[config.mk]
export PLATFORM = ihp-sg13g2
export DESIGN_NAME = teacher
export DESIGN_NICKNAME = d
export VERILOG_FILES = /design/src/rtl/teacher.sv
export SDC_FILE = /design/constraint.sdc
export NUM_CORES = 1
export LEC_CHECK = 0
export BUFFER_PORTS_ARGS = -buffer_cell sg13g2_buf_2
export CAP_MARGIN = 20
export CELL_PAD_IN_SITES_DETAIL_PLACEMENT = 0
export CELL_PAD_IN_SITES_GLOBAL_PLACEMENT = 1
export CORE_MARGIN = 25
export CORE_UTILIZATION = 45
export CTS_BUF_LIST = sg13g2_buf_8
export DETAILED_ROUTE_END_ITERATION = 10
export PLACE_DENSITY_LB_ADDON = 0.1
export SETUP_SLACK_MARGIN = 0.3
export SYNTH_ARGS = -nofsm -noshare
export SYNTH_HDL_FRONTEND = slang
export SYNTH_SLANG_ARGS = --single-unit
[constraint.sdc]
create_clock -name clk -period 4.5 [get_ports clk]
set_input_delay 0.45 -clock clk [delete_from_list [all_inputs] [get_ports clk]]
set_output_delay 0.45 -clock clk [all_outputs]
set_load 0.01 [all_outputs]
[src/rtl/teacher.sv]
// rtl/teacher.sv - supervised-learning teacher: feeds args to a learner, returns the signed error, counts samples

module teacher #(
    parameter int N = 2
) (
    input  logic                  clk,
    input  logic                  rst,
    input  logic                  en,
    input  logic                  smp_stb,
    input  logic [N:0][7:0]       smp_dat,
    output logic                  smp_rdy,
    output logic                  arg_stb,
    output logic [N-1:0][7:0]     arg_dat,
    input  logic                  arg_rdy,
    input  logic                  res_stb,
    input  logic [7:0]            res_dat,
    output logic                  res_rdy,
    output logic                  err_stb,
    output logic [15:0]           err_dat,
    input  logic                  err_rdy,
    input  logic                  fbk_stb,
    input  logic [N-1:0][15:0]    fbk_dat,
    output logic                  fbk_rdy,
    output logic [15:0]           cnt_smp,
    output logic [15:0]           cnt_err
);

    typedef enum logic [2:0] {
        IDLE = 3'd0,
        ARG  = 3'd1,
        RES  = 3'd2,
        ERR  = 3'd3,
        FBK  = 3'd4
    } state_t;

    state_t      state;
    logic [7:0]  target;
    logic [8:0]  diff;
    logic [15:0] err_next;
    logic        unused_fbk;

    // Feedback contents are intentionally dropped; only the handshake matters.
    assign unused_fbk = ^fbk_dat;

    // Error is target minus result on 9 bits, then sign-extended to 16.
    assign diff     = {1'b0, target} - {1'b0, res_dat};
    assign err_next = {{7{diff[8]}}, diff};

    // Handshake FSM with registered strobes/readies; one channel open per state.
    always_ff @(posedge clk) begin
        if (!rst) begin
            state   <= IDLE;
            smp_rdy <= 1'b0;
            arg_stb <= 1'b0;
            res_rdy <= 1'b0;
            err_stb <= 1'b0;
            fbk_rdy <= 1'b0;
            cnt_smp <= 16'd0;
            cnt_err <= 16'd0;
        end else begin
            case (state)
                IDLE: begin
                    smp_rdy <= 1'b1;
                    if (smp_stb && smp_rdy) begin
                        arg_dat <= smp_dat[N-1:0];
                        target  <= smp_dat[N];
                        smp_rdy <= 1'b0;
                        arg_stb <= 1'b1;
                        state   <= ARG;
                    end
                end
                ARG: begin
                    if (arg_rdy) begin
                        arg_stb <= 1'b0;
                        res_rdy <= 1'b1;
                        state   <= RES;
                    end
                end
                RES: begin
                    if (res_stb) begin
                        res_rdy <= 1'b0;
                        err_dat <= err_next;
                        if (err_next != 16'd0 && cnt_err != 16'hFFFF) begin
                            cnt_err <= cnt_err + 16'd1;
                        end
                        if (en) begin
                            err_stb <= 1'b1;
                            state   <= ERR;
                        end else begin
                            cnt_smp <= cnt_smp + 16'd1;
                            smp_rdy <= 1'b1;
                            state   <= IDLE;
                        end
                    end
                end
                ERR: begin
                    if (err_rdy) begin
                        err_stb <= 1'b0;
                        fbk_rdy <= 1'b1;
                        state   <= FBK;
                    end
                end
                FBK: begin
                    if (fbk_stb) begin
                        fbk_rdy <= 1'b0;
                        cnt_smp <= cnt_smp + 16'd1;
                        smp_rdy <= 1'b1;
                        state   <= IDLE;
                    end
                end
                default: begin
                    smp_rdy <= 1'b0;
                    arg_stb <= 1'b0;
                    res_rdy <= 1'b0;
                    err_stb <= 1'b0;
                    fbk_rdy <= 1'b0;
                    state   <= IDLE;
                end
            endcase
        end
    end

endmodule

---- Yosys cells after proc, flatten, opt, wreduce, memory -nomap -nowiden ----
Cells that the tools add are included.
storage, ports and cells
  register bits ........................... 73
  input port bits ......................... 72
  output and inout bits ................... 69
  logic and storage cells ................. 81
cells by class
  $add $sub $neg .......................... 3
  equality and inequality tests ........... 12
  muxes and demuxes ....................... 29
  bitwise operators ....................... 5
  reduce and logical (&&, ||, !) cells .... 20
operator list
  operator                 number
  $mux W16                 3
  $add A16 B1 Y16 const B  2
  $pmux W16 S2             1
  $reduce_and A3 Y1        6
  $ne A16 B16 Y1 const B   1
  $reduce_bool A16 Y1      1
  $mux W3                  5
  $pmux W3 S5              1
  $ne A2 B2 Y1 const B     7
  $mux W1                  13
  $pmux W1 S3              4
  $reduce_and A4 Y1        3
  $reduce_or A3 Y1         4
  $sub A8 B8 Y9            1
  $eq A3 B2 Y1 const B     2
  $not A1 Y1               5
  $reduce_and A5 Y1        1
  $pmux W1 S4              1
  $eq A3 B1 Y1 const B     1
  $eq A3 B3 Y1 const B     1
  $logic_not A3 Y1         1
  $logic_and A1 B1 Y1      2
  $mux W2                  1
  $reduce_bool A2 Y1       1
  $reduce_or A2 Y1         1

---- Depth between registers and ports, before layout ----
Gate-level depths: netlist of the first run.
  word-level depth ........................ 4
  gate-level depth with buffers ........... 11
  gate-level depth less buffers ........... 8

---- Worst setup path before layout of the first run ----
OpenSTA, ideal clock, no wires.
  path kind ............................... input port to flip-flop
  from .................................... input port res_dat[0]
  to ...................................... register cnt_err[13]
  setup time .............................. 0.130 ns
  arrival time ............................ 1.766 ns
  data required time ...................... 4.370 ns
  setup slack ............................. 2.604 ns
  stages .................................. 10
  path buffers ............................ 2
  cells stage by stage .................... nand2b_2 a21o_2 a221oi_1 nor4_2 or4_1 a221oi_1 buf_8 buf_16 or3_1 a21oi_2
between the ends
  cells in the longest elaborated chain, start to end .. 4
RTL lines
  what                         RTL line  source
  start, declared              16        input logic [7:0] res_dat,
  $sub A8 B8 Y9                46        assign diff = {1'b0, target} - {1'b0, res_dat};
  $reduce_bool A16 Y1          83        if (err_next != 16'd0 && cnt_err != 16'hFFFF) begin
  $logic_and A1 B1 Y1          83
  $reduce_and A3 Y1 (no line)  --
  end signal, assigned         84        cnt_err <= cnt_err + 16'd1;
  end, declared                25        output logic [15:0] cnt_err
No other way between the ends.
A chain may end at the register's enable or synchronous reset.

---- Worst setup path in the final report of the first run ----
  from .................................... input port res_dat[0]
  to ...................................... register cnt_err[12]
Same word-level chain as after synthesis.

==> results of run 1 <==
worst max-delay path, stage by stage:
cell,delay (ns)
buf_2,0.07
nand2b_2,0.08
a21o_2,0.17
a221oi_1,0.36
nor4_2,0.14
or4_1,0.21
a221oi_1,0.44
buf_1,0.26
nor3_1,0.09
mux2_1,0.14
final timing paths:
path | from | end | slack (ns)
worst max-delay path | res_dat[0] | cnt_err[12]$_SDFFE_PN0P_ | 2.21
worst min-delay path | err_dat[4]$_DFFE_PP_ | err_dat[4]$_DFFE_PP_ | 0.29
worst max register to register | target[0]$_DFFE_PP_ | cnt_err[12]$_SDFFE_PN0P_ | 2.24
worst min register to register | err_dat[4]$_DFFE_PP_ | err_dat[4]$_DFFE_PP_ | 0.29
report_power, final:
part | switching (mW) | internal [mW]
logic | 0.285 | 0.265
clock network | 0.181 | 0.279
registers | 0.0701 | 1.09
total | 0.536 | 1.64
cell type report:
class	count	area (um2)	area share [%]
multi-input cells	318	3410	36.9
tie cells	73	530	5.73
flip-flops and latches	73	3580	38.7
repair buffers	131	1150	12.4
inverters	25	138	1.49
clock inverters	7	38.1	0.412
clock buffers	17	401	4.34
kinds of logic after synthesis:
kind of cell	after synthesis
compound gates	76
xor+xnor	25
buf+inv	56
flops	73
mux	26
other cells	1
simple gates	191
layout by cell type, fill, tap and decap left out, drive strengths merged, types with 14 or more instances in the layout:
master	Yosys	final
inv	25	32
tiehi	1	73
nor2	48	48
o21ai	37	37
buf	31	148
nand2b	14	14
dfrbpq	73	73
a21oi	26	26
xnor2	17	17
mux2	26	26
nand2	33	33
nand3	20	20
state kept, by name, indices dropped and copies added, names as in the netlist, 3 cells and up:
name,count
arg_dat,16
cnt_err,16
cnt_smp,16
err_dat,9
target,8
state,3
routing by layer:
metal   global-route usage [%]  vias to the layer above
Metal1                       -                     1903
Metal2                    15.7                     1491
Metal3                    10.2                       42
Metal5                       0                        -
Metal4                       0                        0
through the flow:
step           instance area, um2  power, mW  utilization [%]  worst slack (ns)
6_report                     9240       2.17             57.8              2.21
5_1_grt                      9240       2.30             57.8              2.05
4_1_cts                      9240       2.20             57.8              2.19
3_5_place_dp                 8800       1.73             55.1              1.96
3_3_place_gp                 8800       1.72             55.1              2.04
2_1_floorplan                8000       1.54                -              2.60
==> reports/results.ini, run 1 <==
[timing]
hold_violations=0
hold_ws_ns=0.285
slew_viol_final=0
maxSlewHeadroom_pct=79.6
rsz0062_at_grt=no
min_period_over_period_pct=51.0
worst_pin_slew_ns=0.512
drv_fanout=1
finalClockSkew_ns=0.00373
setup-tns-final_ns=0
setup_viol=0
fmax_ghz=0.436
layout_min_cycle_time_ns=2.29

[grt]
globalRouteTotalUtil_pct=6.34
grt_pass1_vias=3577
grt-ovfl-total=0
grt_pass1_wl_mm=22.9
grt_max_degree=17
antenna_found_initial=0

[route]
drc_errors=0
drt-total-wl_mm=14.8
via_per_inst=5.34
drtIter0Drc=143
wl_metal4_um=202
ant_nets=0
metal2_length_mm=8.00
via_count=3436
avgRoutedWirePerCell_um=23.0
dr.pass1.iters=4
dr.max_layer_used=Metal4
wl_metal3_mm=6.61

[logic_synthesis]
synth_ff_type=dfrbpq_1
synth_top_area_share_pct=47.8
synth_area_um2=7480
avgSynthCellArea_um2=16.7
synthMuxAreaShare_pct=6.33
synth_common_cells=dfrbpq_1, nor2_1, o21ai_1
synth-compound-area-share_pct=10.4
synthSimpleGateAreaFrac_pct=24.0
synth_xor_area_share_pct=4.85
yosysSeqAreaShare_pct=47.8
yosysMostFrequentCell=dfrbpq_1
yosys.area.top_type=dfrbpq_1
syn-instance-count=448
ys_seq_elements=73
yosys_warnings=1
synth_area_leaders=dfrbpq_1, mux2_1, nor2_1
synth.distinct_cells=41
synth_comb_area_leader=simple AND/OR/NAND/NOR gates

[finish]
diodes=0
nNetsFinal=711
fin_cells=644
area_growth_pct=23.6
drive_above_1_share_pct=23.3
num-fill-cells=897

[die]
row_count=33
die-area_um2=32000
die_y_um=179
pin_count=141
die_w_um=179
core_um2=16000
initial_utilization_pct=46.8
tap_cells=0

[cts]
clkSinkCount=73
clk_latency_ns=0.22
cts_hold_buf=0
htreeDepth=4
clock_path_buffers=2
cts_inserted_buffers=17
postCtsSetupBuffers=0
clk_pin_slew_worst_paths_ns=0.03
cts_tree=done
ctsResizeCount=0
root_buffer=buf_8

[outcome]
violations=max-fanout violations
status=finished, violations left

[critical_path]
rr_worst_depth=9
critPathArrivalTime_ns=2.40
endpoint_kind=flop
critPathKind=in2reg
crit_path_max_fanout=8
startpoint_type=input pin
required_ns=4.61

[placed_design]
dp_hpwl_mm=12.0
post-place-cells=620
numPortBuffers=108
gp_congestion=0.564

[job]
maxCapViolCount=0

[hold_path]
min_path_cells=2
hold_path_class=reg2reg

[power_and_ir_drop]
p_leak_nw=464
power_density_nw_per_um2=235
ir_worst_vdd_mv=3.07

Note: power is estimated with default switching activity, not from simulation.
==> run 2: changes to the inputs <==
Settings changed: CORE_UTILIZATION 45 to 42.
Clock period 4.5 ns to 2.2 ns, I/O delays scaled along.
==> reports/results.ini, run 2 (synthesized netlist as in run 1, its figures left out) <==
[outcome]
status=finished, violations left
violations=max-fanout violations

[cts]
clkSinkCount=73  ; unchanged
cts_hold_buf=0  ; unchanged
clk_latency_ns=0.22  ; about the same
cts_tree=done
htreeDepth=4  ; unchanged
cts_inserted_buffers=17  ; unchanged
clk_pin_slew_worst_paths_ns=0.03  ; about the same
root_buffer=buf_8
clock_path_buffers=2  ; unchanged

[placed_design]
placed_area_um2=8850  ; +0.58%
post-place-cells=624  ; +0.65%
gp_congestion=0.553  ; -1.9%
numPortBuffers=108  ; unchanged
post-place-ws_ns=0.112  ; -1.85 ns
dp_hpwl_mm=12.1  ; +0.16%

[finish]
reg_top3=arg_dat x16, cnt_err x16, cnt_smp x16
drive_above_1_share_pct=26.7  ; +3.4 points
area_growth_pct=27.7
final_common_cell=buf_2
design_area_um2=9550  ; +3.4%
nNetsFinal=734  ; +3.2%
final_cell_mix=buf_2, tiehi, dfrbpq_1
diodes=0  ; unchanged
post-route-util_pct=55.9  ; -1.9 points
fin_cells=667  ; +3.6%

[critical_path]
required_ns=2.31  ; -2.30 ns
critPathArrivalTime_ns=1.91  ; -0.49 ns
critPathKind=reg2reg
crit_slowest_cell=dfrbpq_2
endpoint_kind=flop
critPathTopFamily=compound AO/OA/AOI/OAI gates
setup.worst_path.start=target[0]$_DFFE_PP_
max_stage_delay_ns=0.19  ; -0.25 ns
cp.buffers_inverters=3  ; +1
r2r-start=target[0]$_DFFE_PP_
ff2ff_setup_slack_ns=0.39  ; -1.85 ns
crit_path_max_fanout=6  ; -2
startpoint_type=flop
crit_chain=nand2b_2 -> a21o_2 -> a221oi_1 -> buf_2 -> nor4_1 -> nor4_2 -> a221oi_1 -> buf_8 -> buf_2 -> nor3_2 -> mux2_1

[timing]
worst_pin_slew_ns=0.262  ; -0.250 ns
maxSlewHeadroom_pct=89.6  ; +10 points
rsz0062_at_grt=yes
fmax_ghz=0.554
layout_min_cycle_time_ns=1.81
setup-tns-final_ns=0  ; unchanged
finalClockSkew_ns=0.00433  ; +0.000602 ns
setup_viol=0  ; unchanged
hold_ws_ns=0.155  ; -0.130 ns
drv_fanout=1  ; unchanged
min_period_over_period_pct=82.1
worst_slack_ns=0.394  ; -1.81 ns
slew_viol_final=0  ; unchanged
hold_violations=0  ; unchanged

[route]
wl_metal4_um=280  ; +39%
avgRoutedWirePerCell_um=22.8  ; -1.0%
via_count=3521  ; +2.5%
ant_nets=0  ; unchanged
drtIter0Drc=121  ; -15%
drt-total-wl_mm=15.2  ; +2.5%
dr.pass1.iters=4  ; unchanged
metal2_length_mm=7.84  ; -1.9%
via_per_inst=5.28  ; -1.1%
drc_errors=0  ; unchanged
wl_metal3_mm=7.06  ; +6.8%

[power_and_ir_drop]
ir_worst_vdd_mv=4.77  ; +55%
p_leak_nw=510  ; +9.9%
power_density_nw_per_um2=473  ; +100%
finalPower_mw=4.52  ; +110%

[die]
pin_count=141  ; unchanged
die_y_um=183  ; +2.5%
die_w_um=183  ; +2.5%
die-area_um2=33700  ; +5.1%
row_count=34  ; +3.0%
initial_utilization_pct=43.8  ; -3.0 points
tap_cells=0  ; unchanged
core_um2=17100  ; +6.9%

[grt]
antenna_found_initial=0  ; unchanged
grt-ovfl-total=0  ; unchanged
grt_max_degree=17  ; unchanged
globalRouteTotalUtil_pct=6.07  ; -0.28 points
grt_pass1_vias=3701  ; +3.5%
grt_pass1_wl_mm=23.4  ; +2.2%

[hold_path]
hold_path_class=in2reg
hp-start=smp_dat[21]

[job]
maxCapViolCount=0  ; unchanged

run 2: cell types whose count changed in the layout (fill, tap and decap cells not counted), sizes merged:
cell	change
buf	+23
run 2: worst reg2reg max path, stage delays in order, from the launching register on:
cell	delay (ns)
dfrbpq_2	0.19
nand2b_2	0.12
a21o_2	0.16
a221oi_1	0.15
buf_2	0.14
nor4_1	0.07
nor4_2	0.18
a221oi_1	0.17
buf_8	0.12
buf_2	0.10
nor3_2	0.10
mux2_1	0.18
run 2: final timing paths:
path                              endpoint  depth (start not counted)
setup / recovery  cnt_err[12]$_SDFFE_PN0P_                         11
hold / removal         target[5]$_DFFE_PP_                          3
hold reg to reg       err_dat[5]$_DFFE_PP_                          2
setup reg to reg  cnt_err[12]$_SDFFE_PN0P_                         11
run 2: what timing repair did:
action,4_1_cts,5_1_grt
resized for setup,3,20
pin swaps,8,11
endpoints found under the setup margin,15,17
setup buffers,6,13
endpoints found under the hold margin,0,0
run 2: layout make-up:
| class | instances | area [um2] |
|---|---|---|
| Fill cell | 1009 | 7540 |
| Sequential cell | 73 | 3580 |
| Multi-Input combinational cell | 318 | 3500 |
| Timing Repair Buffer | 154 | 1360 |
| Tie cell | 73 | 530 |
| Clock buffer | 17 | 401 |
| Inverter | 25 | 140 |
| Clock inverter | 7 | 38.1 |
run 2: power by group:
group          switching [mW]  internal, mW
registers               0.153          2.24
clock network           0.371         0.571
logic                   0.598         0.585
run 2: routing by layer:
layer   global-route usage [%]  share of wire, %  up-vias
Metal3                    10.5                47       37
Metal5                       0                 0        -
Metal1                       -                 -     1953
Metal2                    14.1                52     1531
Metal4                       0               1.8        0
==> run 3: changes to the inputs <==
Settings changed: CORE_UTILIZATION 42 to 38.
Clock period 2.2 ns to 1.6 ns, I/O delays scaled along.
==> reports/results.ini, run 3 (synthesized netlist as in run 1, its figures left out) <==
[finish]
final_common_cell=buf_2
num-fill-cells=1106  ; +9.6%
diodes=0  ; unchanged
fin_cells=735  ; +10%
nNetsFinal=802  ; +9.3%
drive_above_1_share_pct=28.3  ; +1.6 points
reg_top3=arg_dat x16, cnt_err x16, cnt_smp x16
final_cell_mix=buf_2, buf_1, tiehi
area_growth_pct=36.5
design_area_um2=10200  ; +6.9%

[grt]
globalRouteTotalUtil_pct=6.23  ; +0.17 points
grt-ovfl-total=0  ; unchanged
grt_pass1_wl_mm=25.7  ; +10%
grt_max_degree=17  ; unchanged
grt_pass1_vias=3967  ; +7.2%
antenna_found_initial=0  ; unchanged

[cts]
cts_hold_buf=0  ; unchanged
clk_pin_slew_worst_paths_ns=0.03  ; about the same
clock_path_buffers=2  ; unchanged
root_buffer=buf_8
cts_tree=done
cts_inserted_buffers=17  ; unchanged
clkSinkCount=73  ; unchanged
clk_latency_ns=0.23  ; about the same
htreeDepth=4  ; unchanged

[die]
die_y_um=190  ; +3.7%
pin_count=141  ; unchanged
tap_cells=0  ; unchanged
die_w_um=190  ; +3.7%
core_um2=19000  ; +11%
row_count=36  ; +5.9%
initial_utilization_pct=39.3  ; -4.4 points
die-area_um2=36200  ; +7.6%

[placed_design]
placed_area_um2=9200  ; +3.9%
gp_congestion=0.530  ; -4.1%
post-place-cells=664  ; +6.4%
numPortBuffers=108  ; unchanged
dp_hpwl_mm=12.9  ; +6.7%
post-place-ws_ns=-0.279  ; -0.391 ns

[timing]
worst_slack_ns=-0.267  ; -0.661 ns
rsz0062_at_grt=yes
drv_fanout=1  ; unchanged
worst_pin_slew_ns=0.229  ; -0.0326 ns
setup-tns-final_ns=-3.70  ; -3.70 ns
min_period_over_period_pct=117  ; +35 points
hold_violations=0  ; unchanged
setup_viol=20  ; +20
maxSlewHeadroom_pct=90.9  ; +1.3 points
finalClockSkew_ns=0.00539  ; +0.00106 ns
fmax_ghz=0.536  ; -3.2%
slew_viol_final=0  ; unchanged
layout_min_cycle_time_ns=1.87  ; +0.0605 ns

[outcome]
status=finished, violations left
violations=max-fanout violations, negative setup slack

[power_and_ir_drop]
ir_worst_vdd_mv=12.9  ; +170%
power_density_nw_per_um2=640  ; +35%
clock_power_share_pct=19.9  ; -0.9 points
finalPower_mw=6.53  ; +45%
p_int_mw=4.86  ; +43%
combPwrFrac_pct=30.2  ; +4.0 points
seq_power_share_pct=49.9  ; -3.1 points
p_sw_mw=1.67  ; +49%
p_leak_nw=604  ; +18%
sw_frac_of_total_pct=25.6  ; +0.80 points

[critical_path]
critPathArrivalTime_ns=1.97  ; +0.06 ns
critPathKind=reg2reg
required_ns=1.70  ; -0.61 ns
endpoint_kind=flop
startpoint_type=flop
crit_path_max_fanout=4  ; -2

[route]
ant_nets=0  ; unchanged
drc_errors=0  ; unchanged
avgRoutedWirePerCell_um=22.6  ; -0.55%
drt-total-wl_mm=16.6  ; +9.6%
via_count=3827  ; +8.7%
via_per_inst=5.21  ; -1.4%
drtIter0Drc=206  ; +70%
dr.pass1.iters=4  ; unchanged

[hold_path]
hold_path_class=in2reg

[job]
maxCapViolCount=0  ; unchanged

[run 3: routing by layer]
metal	global-route usage, %	vias to the layer above	wire length, um
Metal1	-	2094	-
Metal3	9.71	67	7200
Metal4	0.209	2	403
Metal5	0	-	9
Metal2	15.7	1664	9030
[run 3: power by group through the flow]
stage	Combinational (mW)	Sequential (mW)	Clock (mW)
finish	1.97	3.26	1.30
global placement	1.70	3.27	0
detailed placement	1.73	3.28	0
global route	2.18	3.30	1.43
CTS	1.91	3.27	1.34
floorplan	1.04	3.30	0
[run 3: final cells by class]
type,instances,area [um2],area share (%)
Inverter,25,138,1.35
Clock buffer,17,401,3.93
Timing Repair Buffer,222,1950,19.1
Multi-Input combinational cell,318,3570,35.0
Clock inverter,7,38.1,0.373
Tie cell,73,530,5.19
Sequential cell,73,3580,35.1
[run 3: final timing paths]
kind	slack, ns	cells past startpoint	end	start
setup / recovery	-0.27	18	err_dat[5]$_DFFE_PP_	target[0]$_DFFE_PP_
hold / removal	0.09	3	target[5]$_DFFE_PP_	smp_dat[21]
setup reg to reg	-0.27	18	err_dat[5]$_DFFE_PP_	target[0]$_DFFE_PP_
hold reg to reg	0.28	2	err_dat[0]$_DFFE_PP_	err_dat[0]$_DFFE_PP_
[run 3: what timing repair did]
item                       in CTS  in global routing
setup buffers                  42                  5
setup endpoints to repair      41                 55
pin swaps                      42                 17
resized for setup              26                 18
[run 3: critical path, stage by stage, from the launching register on]
cell and delay, ns:
dfrbpq_1 0.17, nand2b_2 0.10, a21o_2 0.12, a221oi_1 0.08, buf_2 0.12, nor4_2 0.20, buf_1 0.11, buf_1 0.06
buf_1 0.07, buf_1 0.07, buf_1 0.07, buf_1 0.06, buf_1 0.06, buf_1 0.07, buf_1 0.07, buf_2 0.08
o21ai_1 0.06, nor2b_2 0.09, o21ai_1 0.08
[run 3: stage by stage]
stage / util [%] / hold WS, ns
final: 53.7 / 0.0886
after global routing: 53.7 / 0.0753
after CTS: 53.2 / 0.0791
after detailed placement: 48.4 / 0.275
after global placement: 48.4 / 0.273
after floorplan: - / 0.256
